==> config.mk <==
export PLATFORM = ihp-sg13g2
export DESIGN_NAME = mic_frame_scheduler
export DESIGN_NICKNAME = d
export VERILOG_FILES = /design/src/rtl/mic_frame_scheduler.sv
export SDC_FILE = /design/constraint.sdc
export NUM_CORES = 1
export LEC_CHECK = 0
export ABC_CLOCK_PERIOD_IN_PS = 4000
export BUFFER_PORTS_ARGS = -buffer_cell sg13g2_buf_4
export CORE_ASPECT_RATIO = 0.9
export CORE_MARGIN = 25
export CORE_UTILIZATION = 60
export CTS_CLUSTER_SIZE = 6
export DETAILED_ROUTE_END_ITERATION = 8
export GPL_TIMING_DRIVEN = 0
export PLACE_DENSITY = 0.91
export SETUP_SLACK_MARGIN = 0.3
export SYNTH_ARGS = -nofsm -noshare
export SYNTH_HDL_FRONTEND = slang
export SYNTH_SLANG_ARGS = --single-unit
export TNS_END_PERCENT = 30
==> constraint.sdc <==
create_clock -name clk -period 4 [get_ports clk]
set_input_delay 0.2 -clock clk [delete_from_list [all_inputs] [get_ports clk]]
set_output_delay 0.2 -clock clk [all_outputs]
set_load 0.05 [all_outputs]
==> src/rtl/mic_frame_scheduler.sv <==
`default_nettype none
// +----------------------------------------------------------------------------+
// | Module      : mic_frame_scheduler                                          |
// | Description : Serialises a parallel 6-channel microphone sample set into   |
// |               a channel-tagged valid/ready stream, skipping masked-off     |
// |               channels and counting frames that arrive while busy.         |
// | Revision    : 1.0 - initial release                                        |
// +----------------------------------------------------------------------------+
module mic_frame_scheduler #(
  parameter int DATA_W  = 24,
  parameter int NUM_MIC = 6,
  parameter int CH_W    = 3,
  parameter int CNT_W   = 16
) (
  input  logic              clk,
  input  logic              rst,
  input  logic              en,
  input  logic [NUM_MIC-1:0] ch_mask,
  input  logic [DATA_W-1:0] mic0_data_i,
  input  logic [DATA_W-1:0] mic1_data_i,
  input  logic [DATA_W-1:0] mic2_data_i,
  input  logic [DATA_W-1:0] mic3_data_i,
  input  logic [DATA_W-1:0] mic4_data_i,
  input  logic [DATA_W-1:0] mic5_data_i,
  input  logic              mic_data_vld_i,
  output logic [DATA_W-1:0] m_data,
  output logic [CH_W-1:0]   m_ch,
  output logic              m_last,
  output logic              m_valid,
  input  logic              m_ready,
  output logic              busy,
  output logic              overrun_o,
  input  logic              overrun_clr,
  output logic [CNT_W-1:0]  frame_cnt,
  output logic [CNT_W-1:0]  ovr_cnt
);

  typedef enum logic [0:0] {
    IDLE = 1'b0,
    SEND = 1'b1
  } state_t;

  state_t                    state_q, state_d;
  logic [CH_W-1:0]           ch_q, ch_d;
  logic [NUM_MIC-1:0]        mask_q, mask_d;
  logic [DATA_W-1:0]         shadow_q [NUM_MIC];
  logic [DATA_W-1:0]         shadow_d [NUM_MIC];
  logic [CNT_W-1:0]          frame_cnt_q, frame_cnt_d;
  logic [CNT_W-1:0]          ovr_cnt_q, ovr_cnt_d;
  logic                      overrun_q, overrun_d;

  logic [DATA_W-1:0]         w_mic [NUM_MIC];
  logic [DATA_W-1:0]         w_sel_data;
  logic                      w_more;
  logic                      w_accept;
  logic                      w_hs;
  logic                      w_final;
  logic                      w_ovr_evt;

  // Lowest set bit of mask at or above index lo (caller guarantees one exists).
  function automatic logic [CH_W-1:0] lowest_from(input logic [NUM_MIC-1:0] mask,
                                                  input int lo);
    logic [CH_W-1:0] r;
    r = '0;
    for (int i = NUM_MIC - 1; i >= 0; i--) begin
      if (mask[i] && (i >= lo)) r = CH_W'(i);
    end
    return r;
  endfunction

  // Gather the driver inputs into an indexable array.
  always_comb begin
    w_mic[0] = mic0_data_i;
    w_mic[1] = mic1_data_i;
    w_mic[2] = mic2_data_i;
    w_mic[3] = mic3_data_i;
    w_mic[4] = mic4_data_i;
    w_mic[5] = mic5_data_i;
  end

  // Current-beat data select and "any higher channel left" detection.
  always_comb begin
    w_sel_data = '0;
    w_more     = 1'b0;
    for (int i = 0; i < NUM_MIC; i++) begin
      if (ch_q == CH_W'(i)) w_sel_data = shadow_q[i];
      if (mask_q[i] && (i > int'(ch_q))) w_more = 1'b1;
    end
  end

  assign busy      = (state_q == SEND);
  assign m_valid   = busy;
  assign m_ch      = ch_q;
  assign m_data    = busy ? w_sel_data : '0;
  assign m_last    = busy && !w_more;
  assign overrun_o = overrun_q;
  assign frame_cnt = frame_cnt_q;
  assign ovr_cnt   = ovr_cnt_q;

  assign w_accept  = mic_data_vld_i && en && (|ch_mask);
  assign w_hs      = m_valid && m_ready;
  assign w_final   = w_hs && m_last;
  // A new frame while draining is only absorbed on the final beat's handshake.
  assign w_ovr_evt = busy && w_accept && !w_final;

  // Next-state, channel walk, frame latch and counters.
  always_comb begin
    state_d     = state_q;
    ch_d        = ch_q;
    mask_d      = mask_q;
    shadow_d    = shadow_q;
    frame_cnt_d = frame_cnt_q;
    ovr_cnt_d   = ovr_cnt_q;
    overrun_d   = overrun_q;

    case (state_q)
      IDLE: begin
        if (w_accept) begin
          shadow_d = w_mic;
          mask_d   = ch_mask;
          ch_d     = lowest_from(ch_mask, 0);
          state_d  = SEND;
        end
      end
      SEND: begin
        if (w_hs) begin
          if (m_last) begin
            frame_cnt_d = frame_cnt_q + CNT_W'(1);
            if (w_accept) begin
              shadow_d = w_mic;
              mask_d   = ch_mask;
              ch_d     = lowest_from(ch_mask, 0);
            end else begin
              state_d = IDLE;
            end
          end else begin
            ch_d = lowest_from(mask_q, int'(ch_q) + 1);
          end
        end
      end
      default: state_d = IDLE;
    endcase

    // Setting the overrun flag takes priority over a simultaneous clear.
    if (w_ovr_evt) begin
      overrun_d = 1'b1;
      if (overrun_clr) begin
        ovr_cnt_d = CNT_W'(1);
      end else if (ovr_cnt_q != {CNT_W{1'b1}}) begin
        ovr_cnt_d = ovr_cnt_q + CNT_W'(1);
      end
    end else if (overrun_clr) begin
      overrun_d = 1'b0;
      ovr_cnt_d = '0;
    end
  end

  // State and datapath registers with synchronous reset.
  always_ff @(posedge clk) begin
    if (rst) begin
      state_q     <= IDLE;
      ch_q        <= '0;
      mask_q      <= '0;
      frame_cnt_q <= '0;
      ovr_cnt_q   <= '0;
      overrun_q   <= 1'b0;
      for (int i = 0; i < NUM_MIC; i++) shadow_q[i] <= '0;
    end else begin
      state_q     <= state_d;
      ch_q        <= ch_d;
      mask_q      <= mask_d;
      frame_cnt_q <= frame_cnt_d;
      ovr_cnt_q   <= ovr_cnt_d;
      overrun_q   <= overrun_d;
      for (int i = 0; i < NUM_MIC; i++) shadow_q[i] <= shadow_d[i];
    end
  end

endmodule
`default_nettype wire

==> results of run 1 <==
## routing by layer
metal	vias to the layer above	global-route usage [%]	wire, um
Metal1	4841	-	-
Metal2	5623	42.0	30600
Metal3	1407	24.3	26800
Metal4	117	3.91	12000
Metal5	-	0	712
## metrics by stage
stage	area (sq um)	setup slack (ns)	std cells	power [uW]
after floorplan	18400	2.42	1237	2850
after global placement	21500	2.00	1454	3010
after detailed placement	22000	1.48	1524	3050
after CTS	25000	1.12	1665	4880
after global routing	25500	0.886	1699	5100
final	25500	0.855	1699	5040
## power breakdown
part           switching, uW  total, uW  internal, uW
registers               39.9       2650          2610
clock network            673       1870          1190
logic                    291        528           237
total                   1000       5040          4040
## worst register-to-register path: stages, from the launching register on
cell and delay, ns:
dfrbpq_1 0.25, buf_16 0.11, buf_1 0.25, nand2_2 0.11, a22oi_1 0.14, buf_4 0.16
nand3_1 0.22, a21oi_1 0.13, buf_2 0.17, buf_16 0.11, buf_1 0.44, buf_8 0.20
buf_1 0.23, nand2_1 0.10, a21oi_1 0.18
## kinds of logic after synthesis
group | count (synthesis)
AO/OA/AOI/OAI | 261
XOR/XNOR | 20
flip-flops | 186
other | 1
multiplexers | 6
buffers and inverters | 106
AND/OR/NAND/NOR | 472
## flip-flops by register name (all words and copies together), names as in the netlist
register / cells
shadow_q: 144
frame_cnt: 16
ovr_cnt: 16
mask_q: 5
m_ch: 3
busy: 1
overrun_o: 1
## worst min-delay path by stage
stage	cells past startpoint	slack, ns	end	start
after floorplan	2	0.28	mask_q[1]	mask_q[1]
after global placement	2	0.29	shadow_q[74]	shadow_q[74]
after detailed placement	2	0.29	mask_q[2]	mask_q[2]
after CTS	3	0.00003	shadow_q[101]	mic1_data_i[5]
after global routing	3	-0.02	shadow_q[79]	mic2_data_i[7]
final	3	0.004	shadow_q[79]	mic2_data_i[7]
## cell type report
cell class	instances	area [sq um]
fillers	595	1940
inverters	12	67.1
plain buffers	94	1110
repair buffers	407	5600
clock buffers	49	1500
tie cells	186	1350
flip-flops and latches	186	9110
clock inverters	6	32.7
multi-input cells	759	6730
## cell usage in the layout, fill, tap and decap left out, types with 3 or more instances in the layout
cell	instances
dlygate4sd3_1	118
and2_1	31
buf_2	22
and3_1	4
or3_1	3
mux2_1	5
buf_4	220
a221oi_1	3
a21o_1	4
nand3_1	36
a22oi_1	69
a21oi_1	169
nand4_1	9
buf_1	121
nor2_1	32
and4_1	8
buf_16	18
nor4_1	4
buf_8	51
nand2b_1	5
xnor2_1	6
tiehi	186
nor3_1	14
nor2b_1	4
nand2_2	3
xor2_1	14
dfrbpq_1	186
o21ai_1	15
nand2_1	311
inv_1	17
## what timing repair did
action / 4_1_cts / 5_1_grt
setup endpoints to repair: 0 / 0
endpoints found under the hold margin: 86 / 32
hold buffers: 86 / 32
==> metrics.md, run 1 <==
| Metric | Value |
|---|---|
| CTS Buf Count | 49 |
| CP Launch Type | register |
| Avg Inst Size Synth | 16.2 sq um |
| Area of the mapped netlist | roughly 17000 sq um |
| GR Overflow Total | 0 |
| Compound-gate portion of the synthesized area | between 10 and 15% |
| First drt pass iteration count | 9 |
| Synth top area share | 53.5% |
| Postcts setup bufs | 0 |
| Die ar. | between 40000 and 50000 sq um |
| RSZ-0062 raised after global routing | false |
| Largest family of logic cells by synthesized area | simple AND/OR/NAND/NOR gates |
| Worst R2R Setup Slack | 1.05 ns |
| Wirelength, routed | 70100 um |
| Antenna violations before repair | 0 |
| Worst IR Drop VDD | between 2000 and 3000 uV |
| Power per Cell Area | 198 nW/um^2 |
| Post-synthesis mux area share | less than 1% |
| Synth top cells by count | nand2_1 (311), dfrbpq_1 (186), a21oi_1 (169) |
| Post-synthesis register bit count | roughly 190 |
| Beginning of the critical path | m_ch[0] |
| Area leader, netlist | dfrbpq_1 |
| Final TNS setup | 0 ns |
| Critical path's largest stage delay | between 0.5 and 0.6 ns |
| Critical path arrival | between 2 and 3 ns |
| Slowest CP cell | nor3_1 |
| Hold/Removal Path Class | in2reg |
| Initial Util | 62.0% |
| IO Pins | 219 |
| Data required time of the worst path | 3.80 ns |
| Final setup violation count | 0 |
| Status | finished, violations left |
| Die height | between 200 and 250 um |
| R2R Path Start | m_ch[0] |
| Kind of cell adding the most delay to the critical path | buffers and inverters |
| Nets | 1851 |
| Post-route clock period utilization | 78.6% |
| Fmax | 0.318 GHz |
| WHS | about 0.0040 ns |
| Critical Path Sink | m_data[8] |
| Avg WL per Cell | about 41 um |
| Area of the core | around 27000 sq um |
| DPL Wire Length | around 41000 um |
| Total track usage | 17.0% |
| Pin count of the biggest net entering global routing | 17 |
| Total vias in the final route | between 10000 and 15000 |
| Seq/Total Area, Yosys | between 50% and 60% |
| Global-route wire length before repair | ~90000 um |
| Worst setup path class | reg2out |
| Tap Count | 0 |
| Chip width | between 200 and 250 um |
| WP depth | 10 |
| Layout cell share with drive strength beyond 1 | 18.9% |
| Crit Path Max Fanout | 8 |
| Lkg Pwr | around 0.4 uW |
| Max-fanout violation count | 1 |
| Worst clock skew | 0.00940 ns |
| CP bufs+invs | 6 |
| CTS sink count | about 190 |
| Slew Viols, Final | 0 |
| TritonCTS clock tree | built |
| DRC viols | 0 |
| Post-synthesis xor/xnor area fraction | between 1.5 and 2% |
| Violated checks | fanout limit |
| Relative slew slack | between 70% and 80% |
| Vias/cell | 7.06 |
| Top_reg_cell synth | dfrbpq_1 |
| Hold Vio Cnt, Final | 0 |
| Port Buffers | ~220 |
| Post-synth cell types | 38 |
| Tmin final | approximately 3.1 ns |
| Top-count cell post-synth | nand2_1 |
| Vias in the first global route | ~11000 |
| Post-cts sizing count | 0 |
| FF-to-FF End | shadow_q[67] |
| Initial DRC count | slightly below 2000 |
| Antenna viol nets, final | 0 |
| Worst-path cell chain | buf_16 -> buf_1 -> inv_1 -> nor3_1 -> buf_1 -> buf_1 -> a22oi_1 -> nand3_1 -> and2_1 -> buf_4 |
| # rows | 41 |
| Final Util | between 90 and 100% |
| Syn Inst Count | between 1000 and 1500 |
| H-tree levels | 5 |
| Worst Setup End Kind | output pin |
| Simple-gate share of the synthesized area | 22.2% |
| Crit-path most repeated cell | buf_1 |
| Reg clk slew, reported paths | ~0.03 ns |
| Root buffer cell | buf_8 |
| Max clock buf depth | 3 |
| Synthesis Warnings | 1 |
| RD Place Congestion | approximately 0.56 |
| Depth of the worst register-to-register path | 14 |
| Synth area leaders | dfrbpq_1 (54%), nand2_1 (13%), a21oi_1 (9.0%) |
| Max cap viols | 0 |
| Area grow syn2layout | 49.8% |
| Skew-Pair Late Insertion Delay | approximately 0.38 ns |
| # diodes | 0 |
| Least-Margin Pin Slew | roughly 0.58 ns |
No activity file was read; power rests on OpenSTA's default activity.
==> run 2, diff against run 1 <==
Settings changed: ABC_CLOCK_PERIOD_IN_PS 4000 to 2750, CORE_UTILIZATION 60 to 50, PLACE_DENSITY 0.91 to 0.81.
Clock period 4 ns to 2.75 ns, I/O delays scaled along.
==> metrics.md, run 2 (same netlist as run 1, synthesis figures left out) <==
| Metric | Value |
|---|---|
| # diodes | 0 (unchanged) |
| Worst clock skew | 0.0157 ns (+0.00629 ns) |
| Layout cell share with drive strength beyond 1 | 19.2% (+0.28 points) |
| CTS Buf Count | 49 (unchanged) |
| TritonCTS clock tree | built |
| Least-Margin Pin Slew | 0.324 ns (-0.257 ns) |
| Tmin final | approximately 2.4 ns |
| Kind of cell adding the most delay to the critical path | buffers and inverters |
| Global-route wire length before repair | 82000 um (-8.4%) |
| Data required time of the worst path | 2.61 ns (-1.19 ns) |
| Reg with most FFs | shadow_q |
| Worst R2R Setup Slack | 0.45 ns (-0.60 ns) |
| Routing usage on Metal3 | 20.5% (-3.8 points) |
| Hold Vio Cnt, Final | 0 (unchanged) |
| Initial DRC count | 988 (-50%) |
| Sequential share of power | 53.2% (+0.7 points) |
| Switching portion of total power | 18.3% (-1.6 points) |
| Postcts setup bufs | 0 (unchanged) |
| Wirelength, routed | 56800 um (-19%) |
| Depth of the worst register-to-register path | 14 (unchanged) |
| DPL Wire Length | 40700 um (-1.8%) |
| Area grow syn2layout | 53.2% |
| Total track usage | 13.5% (-3.5 points) |
| Top Usage Layer GRT | Metal2 |
| Chip width | 245 um (+7.4%) |
| RD Place Congestion | 0.538 (-3.8%) |
| Beginning of the critical path | m_ch[0] |
| DRC viols | 0 (unchanged) |
| Worst-path cell chain | buf_16 -> buf_2 -> nor2_2 -> and2_1 -> buf_1 -> buf_1 -> buf_1 -> a22oi_1 -> nand3_1 -> and2_1 -> buf_4 |
| R2R Path Start | m_ch[0] |
| Pin count of the biggest net entering global routing | 17 (unchanged) |
| Critical path's largest stage delay | 0.28 ns (-0.24 ns) |
| Worst Hold Path Cells | 4 (+1) |
| Commonest non-fill, non-tap cell in the layout | nand2_1 |
| H-tree levels | 5 (unchanged) |
| # rows | 45 (+9.8%) |
| Vias in the first global route | 10224 (-3.3%) |
| Slew Viols, Final | 0 (unchanged) |
| Relative slew slack | 87.1% (+10 points) |
| CTS sink count | 186 (unchanged) |
| Crit Path Max Fanout | 8 (unchanged) |
| Worst Setup End Kind | output pin |
| Fmax | 0.419 GHz |
| Worst IR Drop VDD | 6300 uV (+120%) |
| Power per Cell Area | 277 nW/um^2 (+40%) |
| Setup WS post-layout | 0.365 ns (-0.490 ns) |
| Grt Metal2 use | 32.6% (-9.5 points) |
| Status | finished, violations left |
| Cell Count, Final, Fillers Out | 1732 (+1.9%) |
| Violated checks | fanout limit |
| Highest-count cells in the layout ignoring fill and taps | nand2_1 (311), buf_4 (220), dfrbpq_1 (186), tiehi (186), a21oi_1 (169) |
| Crit-path most repeated cell | buf_1 |
| FF-to-FF End | shadow_q[50] |
| Nets | 1884 (+1.8%) |
| HP Start | mic_data_vld_i |
| Net Sw Power | 1320 uW (+31%) |
| Max clock buf depth | 3 (unchanged) |
| Lkg Pwr | 0.682 uW (+66%) |
| Final Util | 79.1% (-14 points) |
| Initial Util | 51.6% (-10 points) |
| GR Overflow Total | 0 (unchanged) |
| Critical path arrival | 2.25 ns (-0.69 ns) |
| Final TNS setup | 0 ns (unchanged) |
| Vias/cell | 5.94 (-16%) |
| Hold/Removal Path Class | in2reg |
| IO Pins | 219 (unchanged) |
| Combinational share of power | 10.2% (-0.3 points) |
| Max FFs per register | 144 (unchanged) |
| Post-route clock period utilization | ~87% |
| Area of the core | 33000 sq um (+20%) |
| Tap Count | 0 (unchanged) |
| Hold worst-path end | busy |
| Placed Cells | 1524 (unchanged) |
| Post-route cell area | 26100 sq um (+2.3%) |
| Final setup violation count | 0 (unchanged) |
| Die ar. | 55000 sq um (+15%) |
| Total vias in the final route | 10283 (-14%) |
| RSZ-0062 raised after global routing | false |
| Max-fanout violation count | 1 (unchanged) |
| Post-placement cell area | 22000 sq um (unchanged) |
| Worst setup path class | reg2out |
| Reg clk slew, reported paths | 0.03 ns (about the same) |
| Skew-Pair Late Insertion Delay | 0.38 ns (about the same) |
| Root buffer cell | buf_8 |
| First drt pass iteration count | 5 (-4) |
| Max cap viols | 0 (unchanged) |
| Avg WL per Cell | 32.8 um (-21%) |
| Port Buffers | 217 (unchanged) |
| Slowest CP cell | buf_1 |
| Pre-CTS setup slack | 0.195 ns (-1.28 ns) |
| Antenna viol nets, final | 0 (unchanged) |
| Pint | 5900 uW (+46%) |
| Clock Power Share | 36.5% (-0.5 points) |
| Die height | 225 um (+7.3%) |
| CP bufs+invs | 6 (unchanged) |
| CP Launch Type | register |
| Metal4 Use GR | 2.00% (-1.9 points) |
| Antenna violations before repair | 0 (unchanged) |
-- run 2: changes by cell type in the layout (fill, tap and decap cells not counted), sizes merged --
| cell | change |
|---|---|
| dlygate4sd3 | +33 |
-- run 2: cell type report --
class | instances | area (sq um)
Clock buffer | 49 | 1500
Timing Repair Buffer | 440 | 6150
Buffer | 94 | 1110
Inverter | 12 | 67.1
Multi-Input combinational cell | 759 | 6750
Tie cell | 186 | 1350
Clock inverter | 6 | 32.7
Sequential cell | 186 | 9110
Fill cell | 1248 | 6900
-- run 2: power groups by stage --
stage          Sequential [uW]  Clock (uW)  Combinational [uW]
2_1_floorplan             3860           0                 281
4_1_cts                   3840        2610                 702
3_5_place_dp              3870           0                 560
6_report                  3840        2630                 739
3_3_place_gp              3870           0                 516
5_1_grt                   3850        2740                 789
-- run 2: repair_timing --
item | CTS | global route
hold endpoints to repair | 150 | 1
gates resized for setup | 1 | 10
hold buffers | 150 | 1
setup endpoints to repair | 53 | 91
-- run 2: how the worst max path moves through the flow --
stage / endpoint / depth (start not counted)
after global routing: m_data[20] / 11
after global placement: m_data[8] / 8
after detailed placement: shadow_q[63] / 14
final: m_data[20] / 11
after floorplan: frame_cnt[3] / 9
after CTS: m_data[18] / 10
-- run 2: metrics by stage --
step / hold WS (ns) / power [uW]
after floorplan: 0.243 / 4140
after global placement: 0.287 / 4380
after detailed placement: 0.291 / 4430
after CTS: 0.000101 / 7150
after global routing: 0.0990 / 7370
final: 0.103 / 7220
-- run 2: worst min-delay path: stages --
cell	delay (ns)
buf_4	0.06
nand2_2	0.05
a21o_1	0.12
a21oi_1	0.07
-- run 2: metal layers --
metal,up-vias,share of wire (%),wire length [um]
Metal1,4899,-,-
Metal2,4748,48,27300
Metal3,615,42,23800
Metal4,21,9.6,5470
Metal5,-,0.36,206
==> run 3, diff against run 2 <==
Settings changed: CORE_UTILIZATION 50 to 51, CTS_BUF_LIST from default to sg13g2_buf_8, PLACE_DENSITY 0.81 to 0.83.
==> metrics.md, run 3 (same netlist as run 1, synthesis figures left out) <==
| Metric | Value |
|---|---|
| CTS sink count | 186 (unchanged) |
| Fmax | 0.431 GHz (+2.9%) |
| Beginning of the critical path | m_ch[2] |
| WP depth | 14 (+3) |
| Hold Vio Cnt, Final | 0 (unchanged) |
| Nets | 1846 (-2.0%) |
| Commonest non-fill, non-tap cell in the layout | nand2_1 |
| Pre-CTS setup slack | 0.234 ns (+0.0388 ns) |
| Die ar. | 54200 sq um (-1.5%) |
| Worst clock skew | 0.00718 ns (-0.00851 ns) |
| DRC viols | 0 (unchanged) |
| Antenna viol nets, final | 0 (unchanged) |
| Max-fanout violation count | 1 (unchanged) |
| TritonCTS clock tree | built |
| Reg with most FFs | shadow_q |
| R2R Path Start | m_ch[2] |
| Initial Util | 52.1% (+0.52 points) |
| Postcts setup bufs | 0 (unchanged) |
| Highest-count cells in the layout ignoring fill and taps | nand2_1 (311), buf_4 (220), dfrbpq_1 (186), tiehi (186), a21oi_1 (169) |
| Total vias in the final route | 9940 (-3.3%) |
| Global-route wire length before repair | 77200 um (-5.9%) |
| Status | finished, violations left |
| Die height | 223 um (-0.77%) |
| CTS Buf Count | 49 (unchanged) |
| Power per Cell Area | 265 nW/um^2 (-4.3%) |
| Slew Viols, Final | 0 (unchanged) |
| Crit Path Max Fanout | 8 (unchanged) |
| Max clock buf depth | 3 (unchanged) |
| Area grow syn2layout | 47.4% |
| Critical Path Sink | shadow_q[75] |
| Fillers | 1298 (+4.0%) |
| First drt pass iteration count | 5 (unchanged) |
| Depth of the worst register-to-register path | 14 (unchanged) |
| Data required time of the worst path | 2.91 ns (+0.30 ns) |
| RSZ-0062 raised after global routing | false |
| Worst IR Drop VDD | 7690 uV (+22%) |
| Skew-Pair Late Insertion Delay | 0.31 ns (-0.07 ns) |
| Worst setup path class | reg2reg |
| Slowest CP cell | dfrbpq_1 |
| FF-to-FF End | shadow_q[75] |
| # diodes | 0 (unchanged) |
| Total power | 6650 uW (-7.9%) |
| Max cap viols | 0 (unchanged) |
| CP bufs+invs | 8 (+2) |
| Critical path's largest stage delay | 0.23 ns (-0.05 ns) |
| Critical path arrival | 2.48 ns (+0.23 ns) |
| FF+latch area | 9110 sq um (unchanged) |
| Tap Count | 0 (unchanged) |
| Lkg Pwr | 0.695 uW (+2.0%) |
| Max FFs per register | 144 (unchanged) |
| Vias in the first global route | 9753 (-4.6%) |
| Violated checks | fanout limit |
| Chip width | 243 um (-0.78%) |
| Relative slew slack | 87.3% (+0.25 points) |
| Layout cell share with drive strength beyond 1 | 19.4% (+0.25 points) |
| Final setup violation count | 0 (unchanged) |
| Antenna violations before repair | 0 (unchanged) |
| RD Place Congestion | 0.557 (+3.4%) |
| Multi-input gate area | 6750 sq um (unchanged) |
| Wirelength, routed | 53900 um (-5.0%) |
| Tmin final | 2.32 ns (-0.0668 ns) |
| Worst R2R Setup Slack | 0.43 ns (-0.02 ns) |
| Pin count of the biggest net entering global routing | 17 (unchanged) |
| Post-route clock period utilization | 84.3% (-2.4 points) |
| Worst Setup End Kind | register |
| Final TNS setup | 0 ns (unchanged) |
| Avg WL per Cell | 31.8 um (-2.9%) |
| H-tree levels | 5 (unchanged) |
| DPL Wire Length | 41000 um (+0.90%) |
| Area of the core | 32700 sq um (-0.99%) |
| Root buffer cell | buf_8 |
| Vias/cell | 5.87 (-1.2%) |
| CP Launch Type | register |
| Placed Cells | 1526 (+0.13%) |
| Initial DRC count | 918 (-7.1%) |
| Setup WS post-layout | 0.432 ns (+0.0668 ns) |
| GR Overflow Total | 0 (unchanged) |
| Total track usage | 12.7% (-0.72 points) |
| Kind of cell adding the most delay to the critical path | buffers and inverters |
| Hold/Removal Path Class | in2reg |
| Least-Margin Pin Slew | 0.318 ns (-0.00639 ns) |
| Worst-path cell chain | buf_8 -> buf_1 -> nor2b_1 -> o21ai_1 -> buf_4 -> nand3_1 -> a21oi_1 -> buf_2 -> buf_16 -> buf_2 -> buf_8 -> buf_1 -> nand2_1 -> a21oi_1 |
| Reg clk slew, reported paths | 0.03 ns (about the same) |
| Port Buffers | 217 (unchanged) |
| Cell Count, Final, Fillers Out | 1694 (-2.2%) |
| # rows | 45 (unchanged) |
| IO Pins | 219 (unchanged) |
[run 3: cell types whose count changed in the layout (fill, tap and decap cells not counted)]
| cell | before | now |
|---|---|---|
| buf_1 | 113 | 116 |
| buf_8 | 51 | 67 |
| buf_2 | 30 | 27 |
| dlygate4sd3_1 | 151 | 113 |
| buf_16 | 18 | 2 |
[run 3: final cells by class]
type	count	share of cell area, %
buffer	94	4.44
clock buffer	49	4.60
clock inverter	6	0.130
inverter	12	0.267
multi-input combinational	759	26.9
sequential	186	36.3
tie	186	5.38
timing repair buffer	402	22.0
[run 3: worst min path at each step]
stage / startpoint / endpoint / slack, ns / cells past startpoint
after CTS: mic5_data_i[0] / shadow_q[0] / 0.0003 / 3
after detailed placement: shadow_q[112] / shadow_q[112] / 0.29 / 2
final: mic5_data_i[0] / shadow_q[0] / 0.01 / 3
after floorplan: ch_mask[1] / mask_q[1] / 0.24 / 2
after global placement: shadow_q[45] / shadow_q[45] / 0.29 / 2
after global routing: ch_mask[2] / mask_q[2] / 0.0004 / 3
[run 3: per-stage QoR]
stage,utilization (%),cell area [sq um],hold slack (ns)
2_1_floorplan,-,18400,0.243
3_3_place_gp,65.9,21500,0.286
3_5_place_dp,67.5,22000,0.290
4_1_cts,76.0,24800,0.000278
5_1_grt,76.9,25100,0.000391
6_report,76.9,25100,0.0123
[run 3: power by group]
part	switching, uW	internal [uW]
clock network	800	1310
registers	44.8	3800
logic	355	340
total	1200	5450
[run 3: layer usage]
metal / GRT usage, % / vias to the layer above / wire, um
Metal1: - / 4823 / -
Metal2: 31.4 / 4583 / 26900
Metal3: 19.8 / 521 / 23100
Metal4: 0.803 / 13 / 3790
Metal5: 0.0963 / - / 149
[run 3: tightest hold or removal path, delay by kind of cell]
family / cells / cell delay, ns
AO/OA/AOI/OAI: 1 / 0.05
buffers and inverters: 1 / 0.06
AND/OR/NAND/NOR: 1 / 0.04
[run 3: what timing repair did]
action,in CTS,in global routing
cloned,0,0
setup endpoints to repair,65,69
endpoints found under the hold margin,97,16
gates resized for setup,1,7
hold buffers,97,16
